===== src/rtl/chad_intc.sv =====
// ---------------------------------------------------------------------------
// chad_intc -- interrupt controller for the Chad core's irq/ivec/iack port.
//
// Rising edges on the NSRC peripheral lines are synchronized and latched into
// PENDING. The lowest-index request that is both pending and enabled is
// offered to the core as a registered irq with a 4-bit vector (source k uses
// vector k+1). Once the core acknowledges, the controller stays in service
// and offers nothing new until software writes EOI.
//
// Handshake: irq/ivec are stable while in REQ. An acknowledge is taken on a
// clock edge where iack=1 and hold=0; iack while hold=1 is ignored. A taken
// acknowledge drops irq and ivec on that same edge.
//
// Ports
//   clk, reset      core clock, synchronous active-high reset
//   hold            core hold; masks iack
//   src[NSRC]       asynchronous rising-edge interrupt lines
//   irq, ivec[4]    request and vector to the core (ivec=0 while irq=0)
//   iack            acknowledge from the core
//   io_addr[2]      register select: 0 ENABLE, 1 PENDING, 2 force/status,
//                   3 EOI/src levels
//   io_wr, io_rd    I/O strobes
//   din[WIDTH]      write data
//   io_dout[WIDTH]  registered read data, valid one edge after io_rd
// ---------------------------------------------------------------------------
module chad_intc #(
  parameter int WIDTH = 18,
  parameter int NSRC  = 8
) (
  input  logic             clk,
  input  logic             reset,
  input  logic             hold,
  input  logic [NSRC-1:0]  src,
  output logic             irq,
  output logic [3:0]       ivec,
  input  logic             iack,
  input  logic [1:0]       io_addr,
  input  logic             io_wr,
  input  logic             io_rd,
  input  logic [WIDTH-1:0] din,
  output logic [WIDTH-1:0] io_dout
);

  typedef enum logic [1:0] {
    ST_IDLE  = 2'd0,
    ST_REQ   = 2'd1,
    ST_INSVC = 2'd2
  } state_t;

  state_t          state, state_next;
  logic [NSRC-1:0] sync1, sync2, sync3;
  logic [1:0]      warm_cnt;
  logic            warm_done;
  logic [NSRC-1:0] enable, enable_next;
  logic [NSRC-1:0] pending, pend_sw, pend_next;
  logic [NSRC-1:0] rise, req, vec_mask;
  logic [3:0]      vec_q, vec_next, win_vec, ivec_d;
  logic            any_req, ack, withdraw, irq_d;
  logic            wr0, wr1, wr2, wr3;
  logic [WIDTH-1:0] rd_data;

  // Only the low NSRC bits of the write data are meaningful.
  logic unused_din;
  assign unused_din = &{1'b0, din[WIDTH-1:NSRC]};

  assign wr0 = io_wr && (io_addr == 2'd0);
  assign wr1 = io_wr && (io_addr == 2'd1);
  assign wr2 = io_wr && (io_addr == 2'd2);
  assign wr3 = io_wr && (io_addr == 2'd3);

  // Edge detection is held off until the synchronizer carries real input
  // levels and the edge flop has copied them once, so a line that was high
  // through reset is treated as a level, not as an edge.
  assign warm_done = (warm_cnt == 2'd3);
  assign rise      = sync2 & ~sync3 & {NSRC{warm_done}};

  // Lowest index wins: scan downward so the last hit is the smallest index.
  assign req = pending & enable;
  always_comb begin
    any_req = 1'b0;
    win_vec = 4'd0;
    for (int k = NSRC - 1; k >= 0; k--) begin
      if (req[k]) begin
        any_req = 1'b1;
        win_vec = 4'(k + 1);
      end
    end
  end

  // One-hot mask of the source behind the latched vector.
  always_comb begin
    vec_mask = '0;
    for (int k = 0; k < NSRC; k++) vec_mask[k] = (vec_q == 4'(k + 1));
  end

  assign ack         = (state == ST_REQ) && iack && !hold;
  assign enable_next = wr0 ? din[NSRC-1:0] : enable;

  // Software clear, then software set, then the acknowledge clear; a fresh
  // edge is ORed in last so it survives any clear on the same edge.
  always_comb begin
    pend_sw = pending;
    if (wr1) pend_sw = pend_sw & ~din[NSRC-1:0];
    if (wr2) pend_sw = pend_sw | din[NSRC-1:0];
    pend_next = (pend_sw & ~(ack ? vec_mask : '0)) | rise;
  end

  // Request withdrawn when the active source loses its pending or enable bit.
  assign withdraw = ((pend_next & enable_next & vec_mask) == '0);

  // Next-state logic
  always_comb begin
    state_next = state;
    case (state)
      ST_IDLE:  if (any_req) state_next = ST_REQ;
      ST_REQ: begin
        if (ack)           state_next = ST_INSVC;
        else if (withdraw) state_next = ST_IDLE;
      end
      ST_INSVC: if (wr3) state_next = ST_IDLE;
      default:  state_next = ST_IDLE;
    endcase
  end

  // Output logic: irq/ivec are computed for the next state and registered.
  always_comb begin
    irq_d    = (state_next == ST_REQ);
    vec_next = ((state == ST_IDLE) && (state_next == ST_REQ)) ? win_vec : vec_q;
    ivec_d   = irq_d ? vec_next : 4'd0;
  end

  always_comb begin
    rd_data = '0;
    case (io_addr)
      2'd0: rd_data[NSRC-1:0] = enable;
      2'd1: rd_data[NSRC-1:0] = pending;
      2'd2: rd_data[5:0]      = {state, vec_q};
      2'd3: rd_data[NSRC-1:0] = sync2;
      default: rd_data = '0;
    endcase
  end

  // State register and datapath registers
  always_ff @(posedge clk) begin
    if (reset) begin
      state    <= ST_IDLE;
      sync1    <= '0;
      sync2    <= '0;
      sync3    <= '0;
      warm_cnt <= 2'd0;
      enable   <= '0;
      pending  <= '0;
      vec_q    <= 4'd0;
      irq      <= 1'b0;
      ivec     <= 4'd0;
      io_dout  <= '0;
    end else begin
      state    <= state_next;
      sync1    <= src;
      sync2    <= sync1;
      sync3    <= sync2;
      if (!warm_done) warm_cnt <= warm_cnt + 2'd1;
      enable   <= enable_next;
      pending  <= pend_next;
      vec_q    <= vec_next;
      irq      <= irq_d;
      ivec     <= ivec_d;
      if (io_rd) io_dout <= rd_data;
    end
  end

endmodule

===== config.mk =====
export PLATFORM = ihp-sg13g2
export DESIGN_NAME = chad_intc
export DESIGN_NICKNAME = d
export VERILOG_FILES = /design/src/rtl/chad_intc.sv
export SDC_FILE = /design/constraint.sdc
export NUM_CORES = 1
export LEC_CHECK = 0
export ABC_AREA = 1
export BUFFER_PORTS_ARGS = -buffer_cell sg13g2_buf_2
export CAP_MARGIN = 15
export CORE_MARGIN = 24
export CORE_UTILIZATION = 56
export DETAILED_ROUTE_END_ITERATION = 6
export GPL_ROUTABILITY_DRIVEN = 0
export PLACE_DENSITY = 0.85
export SLEW_MARGIN = 20
export SYNTH_ARGS = -nofsm -noshare
export SYNTH_HDL_FRONTEND = slang
export SYNTH_SLANG_ARGS = --single-unit

===== constraint.sdc =====
create_clock -name clk -period 1.49 [get_ports clk]
set_input_delay 0.0745 -clock clk [delete_from_list [all_inputs] [get_ports clk]]
set_output_delay 0.0745 -clock clk [all_outputs]
set_load 0.05 [all_outputs]

# == After elaboration in Yosys (flattened, before gate mapping) ==
# Index checks and enable logic that the tools add are counted.
# totals
register_bits,61
input_bits,34
output_inout_bits,23
# op_classes
add_sub_neg,1
eq_ne,15
n_mux,28
n_bitwise,13
reduce_logical,12
# ops
op,n
8-bit AND,7
4-bit 2-to-1 mux,9
8-bit 2-to-1 mux,4
8-bit NOT,3
6-bit one-hot mux with 4 select lines,1
4-bit by 3-bit == test with 1-bit output (second input constant),4
8-bit bitwise OR,2
2-bit one-hot mux with 3 select lines,2
2-bit == test (second input constant),4
4-bit by 2-bit == test with 1-bit output (second input constant),2
8-bit logical NOT,1
1-bit 2-to-1 mux,8
2-bit 2-to-1 mux,4
1-bit logical AND,7
2-bit by 1-bit == test with 1-bit output (second input constant),3
4-bit by 1-bit == test with 1-bit output (second input constant),1
4-bit == test (second input constant),1
2-bit logical NOT,2
2-bit by 1-bit adder with 2-bit output (second input constant),1
2-bit OR reduction,1
1-bit logical NOT,1
1-bit NOT,1

# == Longest topological paths before layout ==
# Gate-level depths: netlist (run 1).
# depth
ltp_word,16
mapped_depth,14

# == Worst setup path before layout (run 1) ==
# No wires, ideal clock.
# synth_timing
path_kind,register to register
start,"register, netlist name irq"
end,register irq
t_arrival_ns,1.131
t_required_ns,1.365
slack_ns,0.234
path_stages_with_launch,12
cell_sequence,dfrbpq_1 nand2_1 nor3_2 nand2_1 nand2_1 nand2b_1 nand2_1 nand2_2 nor2_2 nand2_2 nand2_2 a21oi_1
# synth_rtl
item,line,rtl
to (signal assigned),166,irq <= irq_d;
to (decl),34,"output logic irq,"

# == Worst setup path in the final report (run 1) ==
# layout_timing
start,register vec_q[3]
end,register ivec[0]
# layout_between
elab_chain_len,14
elab_cells_between_ends,23
# layout_lines
item,line,rtl
from (decl),57,"logic [3:0] vec_q, vec_next, win_vec, ivec_d;"
from (signal assigned),165,vec_q <= vec_next;
"4-bit by 1-bit == test with 1-bit output, or another cell as far along",93,for (int k = 0; k < NSRC; k++) vec_mask[k] = (vec_q == 4'(k + 1));
8-bit 2-to-1 mux,105,pend_next = (pend_sw & ~(ack ? vec_mask : '0)) | rise;
8-bit NOT,105,
8-bit AND,105,
8-bit bitwise OR,105,
8-bit AND,109,assign withdraw = ((pend_next & enable_next & vec_mask) == '0);
8-bit AND (*),109,
8-bit logical NOT (*),109,
2-bit 2-to-1 mux (*),118,else if (withdraw) state_next = ST_IDLE;
2-bit 2-to-1 mux (*),117,if (ack) state_next = ST_INSVC;
2-bit one-hot mux with 3 select lines (*),114,case (state)
2-bit by 1-bit == test with 1-bit output (*),"127, 128",
1-bit logical AND / 1-bit NOT (equally long branches),-,
4-bit 2-to-1 mux / 2-bit OR reduction (equally long branches),-,
to (signal assigned),167,ivec <= ivec_d;
to (decl),35,"output logic [3:0] ivec,"
# Every way passes the cells marked *; elsewhere a longest branch is shown, timed or not.
# A chain may end at the register's enable or synchronous reset.

==> results of run 1 <==
-- critical path, stage by stage (launching register included) --
cell and delay, ns:
sg13g2_dfrbpq_1 0.23, sg13g2_inv_1 0.10, sg13g2_nand2_1 0.13, sg13g2_nor3_1 0.20
sg13g2_nand2_1 0.09, sg13g2_nand2_1 0.05, sg13g2_nand2b_1 0.07, sg13g2_nand2_1 0.04
sg13g2_nand2_1 0.06, sg13g2_nor2_2 0.07, sg13g2_nand2_2 0.07, sg13g2_nand2_2 0.07
sg13g2_a21oi_1 0.07
-- kinds of logic (layout without fill, tap and decap cells) --
group,Yosys count,in the layout,synth area share
flip-flops,60,60,0.541
AO/OA/AOI/OAI,58,58,0.104
other,2,70,0.00267
buffers and inverters,56,123,0.0632
AND/OR/NAND/NOR,191,191,0.289
-- layer usage --
layer   up-vias  wire length (µm)  GRT usage
Metal5        -                 0          0
Metal4        0               559    0.00107
Metal3       86              4340      0.104
Metal2     1103              5310      0.183
Metal1     1408                 -          -
-- per-stage QoR --
stage          hold slack [ns]  utilization
2_1_floorplan            0.165            -
3_3_place_gp             0.227        0.670
3_5_place_dp             0.229        0.670
4_1_cts               0.000873        0.735
5_1_grt              0.0000556        0.735
6_report                0.0114        0.735
-- worst paths after layout --
check             slack, ns      from         to
hold / removal         0.01    din[6]  enable[6]
setup reg to reg       0.11  vec_q[3]    ivec[0]
setup / recovery       0.11  vec_q[3]    ivec[0]
hold reg to reg        0.26  sync1[1]   sync2[1]
-- power breakdown --
| group | switching (mW) | internal (mW) | total, mW |
|---|---|---|---|
| Clock | 0.456 | 0.815 | 1.27 |
| Sequential | 0.0217 | 2.25 | 2.27 |
| Combinational | 0.171 | 0.0895 | 0.260 |
| Total | 0.648 | 3.16 | 3.81 |
-- state kept, by name (all words and copies together) (netlist names), 2 cells and up --
register	cells
enable	8
io_dout	8
ivec	4
pending	8
sync1	8
sync2	8
sync3	8
vec_q	4
warm_cnt	2
-- cells in the final DEF, fill, tap and decap left out, types with 12 or more instances in the layout --
cell type,count
sg13g2_buf_1,14
sg13g2_a21oi_1,22
sg13g2_nand2b_1,13
sg13g2_tiehi,60
sg13g2_dlygate4sd3_1,12
sg13g2_nand2_1,82
sg13g2_dfrbpq_1,60
sg13g2_buf_2,37
sg13g2_nor2_1,27
sg13g2_inv_1,43
sg13g2_buf_8,16
sg13g2_nor2b_1,27
sg13g2_o21ai_1,24
-- timing repair --
action | 4_1_cts | 5_1_grt
gates resized for setup | 0 | 0
hold endpoints to repair | 15 | 0
hold buffers | 12 | 0
setup buffers | 0 | 0
-- layout make-up --
class,count,area [µm²],area share
multi-input cells,249,2130,0.312
flip-flops and latches,60,2940,0.430
tie cells,70,508,0.0743
clock inverters,4,21.8,0.00318
clock buffers,17,392,0.0573
repair buffers,63,633,0.0926
inverters,39,212,0.0310
==> qor.yml, run 1 <==
synth:
  yosys.cell_count.top_type: "sg13g2_nand2_1"
  synth.cell_area_mm2: 0.00543
  synth_cells: 367
  number_of_distinct_standard_cells_referenced_by_the_synthesized_netlist: 23
  synth-seq-area-share: 0.541
  synthesis.yosys.warnings: 1
  postSynthRegisterBits: 60
  synth.area.top_cells: "sg13g2_dfrbpq_1 54%, sg13g2_nand2_1 11%, sg13g2_nor2b_1 4.5%"
  synthesis.area_per_instance_um2: 14.8
  synth_ff_type: "sg13g2_dfrbpq_1"
  netlist_top_cells_count: "82 x sg13g2_nand2_1, 60 x sg13g2_dfrbpq_1, 39 x sg13g2_inv_1"
  area_share_of_the_leading_cell_type_in_the_synthesized_netlist: 0.541
  synth_largest_area_cell: "sg13g2_dfrbpq_1"
sta:
  timing.final.crit_period_ns: 1.38
  setup_slack_ns: 0.106
  timing_hold_violations_final: 0
  worst_clock_skew_ns: 0.00565
  clock.fmax_ghz: 0.722
  setup_viol: 0
  fin_crit_sh: 0.929
  fin_setup_tns_ns: 0
  final-max-slew-violation-count: 0
  worst_slew_pin_slew_ns: 0.230
  grt_setup_unrepaired: "no"
  slew_headroom: 0.908
  pins_over_their_fanout_limit: 1
setup_path:
  worstPathRequired_ns: 1.70
  critical_path.endpoint_type: "flip-flop"
  timing.critical_path.arrival_ns: 1.59
  worstSetupStartpointType: "flip-flop"
  worst-r2r-cell-count: 12
  worstPathMaxFanout: 5
  timing.setup.critical_path_class: "reg -> reg"
detailed_routing:
  totalWireLength_mm: 10.2
  detailedRoute.firstPassIterationCount: 4
  drt_iter0_drc: 198
  detail_route.wl_per_cell_um: 20.3
  antenna_viol_nets_final: 0
  vias: 2597
  vias_per_cell: 5.17
  remaining_drc_errors: 0
clock_tree:
  inserted_clock_buffers: 17
  clockBufferDepth: 2
  worst_setup_hold_path_clk_slew_ns: 0.03
  cts_tree: "done"
  clock-root-buffer: "sg13g2_buf_4"
  tritoncts_num_sinks: 60
  cts_htree_levels: 4
  clkLatencyLatePin_ns: 0.33
place:
  preCtsSetupSlack_ns: 0.144
  dpl.hpwl_mm: 8.05
  detailed_place.area_mm2: 0.00623
  port-buffer-count: 36
  placedCellCount: 469
floorplan:
  placement_rows: 25
  tapcell.inserted: 0
  placeableCoreArea_mm2: 0.00930
  die_boundary_width_um: 146
  vertical_extent_of_the_die_um: 146
  die_area_mm2: 0.0215
  pin_count: 57
  initial_utilization: 0.584
grt:
  first_pass_grt_wire_length_mm: 16.5
  global_route.overflow_total: 0
  grtUsageTotal: 0.0695
  grt_pass1_vias: 2674
  grt_antenna_before_repair: 0
  grt_start_max_net_pins: 17
cells_and_area:
  areaGrowthSynthToFinish_pct: 26.0
  post-route-cell-area_mm2: 0.00684
  ratio_of_cells_with_drive_above_1_in_the_final_layout: 0.129
  final_cells: 502
  layout.filler_cells: 426
  num_antenna_cells: 0
  numnets_final: 534
power_and_ir_drop:
  power.density_cell_area_mw_per_mm2: 557
  power.ir.vdd_worst_mv: 6.17
  power.total_mw: 3.81
  standby_leakage_power_nw: 193
run_status:
  violations: "max-fanout violations"
  outcome: "finished, violations left"
worst_hold_path:
  worst_hold_path_type: "in -> reg"
  holdPathStages: 3
run:
  drv.max_cap_violation_count: 0
Power figures use the tool's default switching activity.
==> run 2, diff against run 1 <==
- CORE_MARGIN: 24 -> 20
- CORE_UTILIZATION: 56 -> 57
- CTS_BUF_LIST: default -> sg13g2_buf_4 sg13g2_buf_8
- PLACE_DENSITY: 0.85 -> 0.86
- clock period: 1.49 -> 1.3 ns (I/O delays scaled with it)
==> qor.yml, run 2 (synthesis results as in run 1) <==
run_status:
  outcome: "finished, violations left"  # unchanged
  violations: "max-fanout violations, negative setup slack"  # was max-fanout violations
detailed_routing:
  wl_metal2_mm: 6.21  # was 5.31 mm
  routed-wl-metal4_um: 789  # was 559 µm
  remaining_drc_errors: 0  # unchanged
  vias: 2799  # was 2597
  vias_per_cell: 5.30  # was 5.17
  totalWireLength_mm: 11.3  # was 10.2 mm
  detailedRoute.firstPassIterationCount: 5  # was 4
  detail_route.wl_per_cell_um: 21.5  # was 20.3 µm
  metal3RoutedLength_mm: 4.31  # was 4.34 mm
  drt_iter0_drc: 225  # was 198
  antenna_viol_nets_final: 0  # unchanged
clock_tree:
  cts_tree: "done"  # unchanged
  clkLatencyLatePin_ns: 0.34  # was 0.33 ns
  cts_htree_levels: 4  # unchanged
  inserted_clock_buffers: 17  # unchanged
  clockBufferDepth: 2  # unchanged
  worst_setup_hold_path_clk_slew_ns: 0.03  # about the same
  tritoncts_num_sinks: 60  # unchanged
  clock-root-buffer: "sg13g2_buf_4"  # unchanged
floorplan:
  tapcell.inserted: 0  # unchanged
  placeableCoreArea_mm2: 0.00916  # was 0.00930 mm²
  vertical_extent_of_the_die_um: 138  # was 146 µm
  placement_rows: 25  # unchanged
  initial_utilization: 0.592  # was 0.584
  die_boundary_width_um: 138  # was 146 µm
  pin_count: 57  # unchanged
  die_area_mm2: 0.0189  # was 0.0215 mm²
setup_path:
  critical-path-top-delay-family: "simple AND/OR/NAND/NOR gates"  # unchanged
  worstPathRequired_ns: 1.51  # was 1.70 ns
  cp_slowest_stage_delay_ns: 0.19  # was 0.23 ns
  reg2reg_setup_slack_ns: -0.03  # was 0.11 ns
  timing.critical_path.arrival_ns: 1.54  # was 1.59 ns
  worstSetupStartpointType: "flip-flop"  # unchanged
  critical_path.endpoint_type: "flip-flop"  # unchanged
  regToRegEndpoint: "ivec[2]"  # was ivec[0]
  timing.critical_path.from: "enable[3]"  # was vec_q[3]
  worstSetupEndpoint: "ivec[2]"  # was ivec[0]
  worst-r2r-cell-count: 12  # unchanged
  cp.depth: 12  # unchanged
  worst_path_max_delay_cell: "sg13g2_dfrbpq_1"  # unchanged
  worstPathMaxFanout: 4  # was 5
  critical_path.cell_chain: "inv_1 > o21ai_1 > inv_1 > nand2_2 > nor2_2 > nand3_1 > nand2_2 > nor2b_1 > nand3_1 > nand2_1 > nand2_1 > a21oi_2"  # was inv_1 > nand2_1 > nor3_1 > nand2_1 > nand2_1 > nand2b_1 > nand2_1 > nand2_1 > nor2_2 > nand2_2 > nand2_2 > a21oi_1
  crit-reg2reg-launch: "enable[3]"  # was vec_q[3]
  buffer_and_inverter_count_on_the_worst_path: 2  # was 1
  timing.setup.critical_path_class: "reg -> reg"  # unchanged
sta:
  timing.final.crit_period_ns: 1.33  # was 1.38 ns
  worst_clock_skew_ns: 0.00342  # was 0.00565 ns
  setup_viol: 1  # was 0
  pins_over_their_fanout_limit: 1  # unchanged
  setup_slack_ns: -0.0263  # was 0.106 ns
  timing_hold_violations_final: 0  # unchanged
  timing.hold.ws_ns: 0.0107  # was 0.0114 ns
  final-max-slew-violation-count: 0  # unchanged
  slew_headroom: 0.917  # was 0.908
  grt_setup_unrepaired: "yes"  # was no
  clock.fmax_ghz: 0.754  # was 0.722 GHz
  worst_slew_pin_slew_ns: 0.207  # was 0.230 ns
  fin_crit_sh: 1.02  # was 0.929
  fin_setup_tns_ns: -0.0263  # was 0 ns
grt:
  grt-busiest-layer: "Metal2"  # unchanged
  grt_antenna_before_repair: 0  # unchanged
  grtUsageTotal: 0.0813  # was 0.0695
  first_pass_grt_wire_length_mm: 17.0  # was 16.5 mm
  global_route.overflow_total: 0  # unchanged
  gr-usage-metal4: 0.00147  # was 0.00107
  grt_use_metal2: 0.226  # was 0.183
  grt_start_max_net_pins: 17  # unchanged
  grt_pass1_vias: 2691  # was 2674
  grt_use_metal3: 0.113  # was 0.104
place:
  detailed_place.area_mm2: 0.00633  # was 0.00623 mm²
  dpl.hpwl_mm: 8.28  # was 8.05 mm
  preCtsSetupSlack_ns: -0.0253  # was 0.144 ns
  port-buffer-count: 36  # unchanged
worst_hold_path:
  worst_hold_path_type: "in -> reg"  # unchanged
cells_and_area:
  multi_input_gate_area_mm2: 0.00229  # was 0.00213 mm²
  layout.filler_cells: 368  # was 426
  area.sequential_mm2: 0.00294  # about the same
  commonest_cells_after_routing_fill_and_taps_aside: "65 x sg13g2_nand2_1, 60 x sg13g2_tiehi, 57 x sg13g2_dfrbpq_1, 40 x sg13g2_inv_1, 39 x sg13g2_buf_2"  # was 82 x sg13g2_nand2_1, 60 x sg13g2_dfrbpq_1, 60 x sg13g2_tiehi, 43 x sg13g2_inv_1, 37 x sg13g2_buf_2
  areaGrowthSynthToFinish_pct: 34.2  # was 26.0%
  num_antenna_cells: 0  # unchanged
  ratio_of_cells_with_drive_above_1_in_the_final_layout: 0.203  # was 0.129
  numnets_final: 560  # was 534
  final_common_cell: "sg13g2_nand2_1"  # unchanged
  post-route-cell-area_mm2: 0.00728  # was 0.00684 mm²
power_and_ir_drop:
  power.ir.vdd_worst_mv: 6.23  # was 6.17 mV
  standby_leakage_power_nw: 169  # was 193 nW
  power.total_mw: 4.40  # was 3.81 mW
  power.density_cell_area_mw_per_mm2: 605  # was 557 mW/mm²
run:
  drv.max_cap_violation_count: 0  # unchanged
==> run 2: changes by cell type in the layout (fill, tap and decap cells not counted), moves of 3 or more <==
cell                  change
sg13g2_dlygate4sd3_1      +4
sg13g2_nor3_1             -4
sg13g2_nor4_1             -3
sg13g2_dfrbpq_1           -3
sg13g2_a21oi_2            +5
sg13g2_nor4_2             +3
sg13g2_nand2_2           +17
sg13g2_inv_1              -3
sg13g2_nor3_2             +4
sg13g2_buf_1             +16
sg13g2_dfrbpq_2           +3
sg13g2_a21oi_1            -5
sg13g2_nand2_1           -17
==> run 2: repair_timing <==
action                     4_1_cts  5_1_grt
gates resized for setup          5       37
setup buffers                    1       11
hold buffers                    16        0
hold endpoints to repair        20        0
setup endpoints to repair        5        6
pin swaps                        1       10
==> run 2: where the power goes <==
group          internal, mW  switching, mW
Clock                 0.935          0.527
Sequential             2.58         0.0266
Combinational         0.120          0.213
==> run 2: layer usage <==
layer	share of wire	up-vias
Metal4	0.070	2
Metal5	0.0012	-
Metal1	-	1460
Metal3	0.38	131
Metal2	0.55	1206
==> run 2: cell type report <==
type                    count  area share
clock buffers              17      0.0538
multi-input cells         249       0.314
tie cells                  70      0.0698
flip-flops and latches     60       0.404
inverters                  39      0.0304
repair buffers             89       0.125
clock inverters             4     0.00299
==> run 2: how the worst min path moves through the flow <==
stage	start	end	slack, ns	depth (start not counted)
after CTS	din[5]	enable[5]	0.00004	3
after global placement	src[6]	sync1[6]	0.22	2
after detailed placement	src[5]	sync1[5]	0.22	2
after global routing	din[5]	enable[5]	0.001	3
final	din[5]	enable[5]	0.01	3
after floorplan	src[0]	sync1[0]	0.16	1
==> run 2: stage by stage <==
step	instances	utilization
2_1_floorplan	435	-
3_3_place_gp	479	0.690
3_5_place_dp	479	0.690
4_1_cts	517	0.769
5_1_grt	528	0.795
6_report	528	0.795
==> run 2: worst min-delay path: stages <==
cell and delay [ns]:
sg13g2_buf_2 0.07, sg13g2_o21ai_1 0.14, sg13g2_nor2_1 0.04
==> run 3, diff against run 2 <==
==> constraint.sdc (replaced) <==
create_clock -name clk -period 1.3 [get_ports clk]
set_input_delay 0 -clock clk [delete_from_list [all_inputs] [get_ports clk]]
set_output_delay 0 -clock clk [all_outputs]
set_load 0.05 [all_outputs]
==> qor.yml, run 3 (synthesis results as in run 1) <==
run_status:
  outcome: "finished, violations left"  # unchanged
  violations: "max-fanout violations, negative setup slack"  # unchanged
clock_tree:
  worst_setup_hold_path_clk_slew_ns: 0.03  # about the same
  clockBufferDepth: 2  # unchanged
  clkLatencyLatePin_ns: 0.34  # about the same
  inserted_clock_buffers: 17  # unchanged
  tritoncts_num_sinks: 60  # unchanged
  cts_htree_levels: 4  # unchanged
  cts_tree: "done"  # unchanged
  clock-root-buffer: "sg13g2_buf_4"  # unchanged
detailed_routing:
  remaining_drc_errors: 0  # unchanged
  vias: 3028  # was 2799
  drt_iter0_drc: 295  # was 225
  detailedRoute.firstPassIterationCount: 4  # was 5
  vias_per_cell: 5.70  # was 5.30
  detail_route.wl_per_cell_um: 23.7  # was 21.5 µm
  antenna_viol_nets_final: 0  # unchanged
  totalWireLength_mm: 12.6  # was 11.3 mm
floorplan:
  vertical_extent_of_the_die_um: 138  # unchanged
  die_boundary_width_um: 138  # unchanged
  tapcell.inserted: 0  # unchanged
  pin_count: 57  # unchanged
  initial_utilization: 0.592  # unchanged
  placeableCoreArea_mm2: 0.00916  # unchanged
  die_area_mm2: 0.0189  # unchanged
  placement_rows: 25  # unchanged
worst_hold_path:
  timing.hold.worst.start: "io_addr[0]"  # was din[5]
  worst_hold_path_type: "in -> reg"  # unchanged
  holdPathStages: 5  # was 3
setup_path:
  worstPathMaxFanout: 5  # was 4
  timing.setup.critical_path_class: "reg -> reg"  # unchanged
  worstPathRequired_ns: 1.51  # about the same
  cp_slowest_stage_delay_ns: 0.22  # was 0.19 ns
  worst_path_max_delay_cell: "sg13g2_dfrbpq_2"  # was sg13g2_dfrbpq_1
  worstSetupStartpointType: "flip-flop"  # unchanged
  timing.critical_path.from: "vec_q[1]"  # was enable[3]
  crit-reg2reg-launch: "vec_q[1]"  # was enable[3]
  worst-r2r-cell-count: 12  # unchanged
  regToRegEndpoint: "ivec[1]"  # was ivec[2]
  worstSetupEndpoint: "ivec[1]"  # was ivec[2]
  critical_path.endpoint_type: "flip-flop"  # unchanged
  timing.critical_path.arrival_ns: 1.52  # was 1.54 ns
  reg2reg_setup_slack_ns: -0.009  # was -0.03 ns
  critical_path.cell_chain: "inv_2 > buf_1 > nor4_2 > nand2_2 > nand2_1 > nand2b_1 > nand2_1 > nand2_1 > nor2_2 > nand2_2 > nand2_2 > a21oi_2"  # was inv_1 > o21ai_1 > inv_1 > nand2_2 > nor2_2 > nand3_1 > nand2_2 > nor2b_1 > nand3_1 > nand2_1 > nand2_1 > a21oi_2
sta:
  worst_slew_pin_slew_ns: 0.228  # was 0.207 ns
  fin_setup_tns_ns: -0.0175  # was -0.0263 ns
  final-max-slew-violation-count: 0  # unchanged
  timing.final.crit_period_ns: 1.31  # was 1.33 ns
  setup_viol: 2  # was 1
  timing_hold_violations_final: 0  # unchanged
  fin_crit_sh: 1.01  # was 1.02
  worst_clock_skew_ns: 0.00632  # was 0.00342 ns
  clock.fmax_ghz: 0.764  # was 0.754 GHz
  setup_slack_ns: -0.00913  # was -0.0263 ns
  slew_headroom: 0.909  # was 0.917
  pins_over_their_fanout_limit: 1  # unchanged
  grt_setup_unrepaired: "yes"  # unchanged
cells_and_area:
  commonest_cells_after_routing_fill_and_taps_aside: "63 x sg13g2_nand2_1, 60 x sg13g2_tiehi, 58 x sg13g2_dfrbpq_1, 40 x sg13g2_inv_1, 39 x sg13g2_buf_2"  # was 65 x sg13g2_nand2_1, 60 x sg13g2_tiehi, 57 x sg13g2_dfrbpq_1, 40 x sg13g2_inv_1, 39 x sg13g2_buf_2
  num_antenna_cells: 0  # unchanged
  ratio_of_cells_with_drive_above_1_in_the_final_layout: 0.192  # was 0.203
  final_common_cell: "sg13g2_nand2_1"  # unchanged
  finish.utilization: 0.797  # was 0.795
  final_cells: 531  # was 528
  areaGrowthSynthToFinish_pct: 34.6  # was 34.2%
  numnets_final: 563  # was 560
grt:
  global_route.overflow_total: 0  # unchanged
  grt_start_max_net_pins: 17  # unchanged
  grt_antenna_before_repair: 0  # unchanged
  grtUsageTotal: 0.0847  # was 0.0813
  first_pass_grt_wire_length_mm: 17.6  # was 17.0 mm
  grt_pass1_vias: 2788  # was 2691
place:
  preCtsSetupSlack_ns: 0.0127  # was -0.0253 ns
  dpl.hpwl_mm: 8.48  # was 8.28 mm
  placedCellCount: 477  # was 479
  port-buffer-count: 36  # unchanged
power_and_ir_drop:
  power.density_cell_area_mw_per_mm2: 605  # about the same
  power.ir.vdd_worst_mv: 9.18  # was 6.23 mV
  power.total_mw: 4.42  # was 4.40 mW
  standby_leakage_power_nw: 171  # was 169 nW
run:
  drv.max_cap_violation_count: 0  # unchanged
[run 3: cell types whose count changed in the layout (fill, tap and decap cells not counted), moves of 2 or more]
cell / change
sg13g2_dlygate4sd3_1: +5
sg13g2_a21oi_2: -3
sg13g2_nand2_1: -2
sg13g2_buf_4: -2
sg13g2_nand2_2: +2
sg13g2_a21oi_1: +3
[run 3: per-layer routing]
metal,part of all wire,wire [µm],global-route usage,vias to the layer above
Metal4,0.11,1410,0.0108,7
Metal2,0.52,6530,0.238,1352
Metal1,-,-,-,1468
Metal5,0.0031,39,0,-
Metal3,0.37,4600,0.109,201
[run 3: per-stage QoR]
step	cell area, µm²	hold WS, ns
detailed placement	6300	0.153
CTS	7060	0.0170
finish	7300	0.0243
global placement	6300	0.153
floorplan	5920	0.0901
global route	7300	0.0233
[run 3: what timing repair did]
item                                   in CTS  in global routing
gates resized for setup                     1                 36
setup buffers                               0                 12
endpoints found under the hold margin      30                  0
hold buffers                               21                  0
pin swaps                                   1                  9
setup endpoints to repair                   1                  7
[run 3: area by class of cell]
| class | instances | area (µm²) |
|---|---|---|
| Sequential cell | 60 | 2940 |
| Inverter | 39 | 221 |
| Timing Repair Buffer | 92 | 945 |
| Multi-Input combinational cell | 249 | 2270 |
| Clock inverter | 4 | 21.8 |
| Fill cell | 357 | 1860 |
| Tie cell | 70 | 508 |
| Clock buffer | 17 | 392 |
[run 3: worst min-delay path by stage]
stage,end
2_1_floorplan,sync1[0]
3_3_place_gp,sync1[7]
3_5_place_dp,sync1[2]
4_1_cts,io_dout[4]
5_1_grt,io_dout[4]
6_report,io_dout[4]
[run 3: critical path: cells and delay by family (launching register included)]
family	cells	cell delay, ns
AOI/OAI and AO/OA	1	0.08
buffers and inverters	2	0.17
DFF	1	0.22
and+or+nand+nor	9	0.71
[run 3: where the power goes]
group | switching, mW | internal [mW] | total (mW)
Clock | 0.533 | 0.935 | 1.47
Sequential | 0.0270 | 2.58 | 2.61
Combinational | 0.221 | 0.125 | 0.345
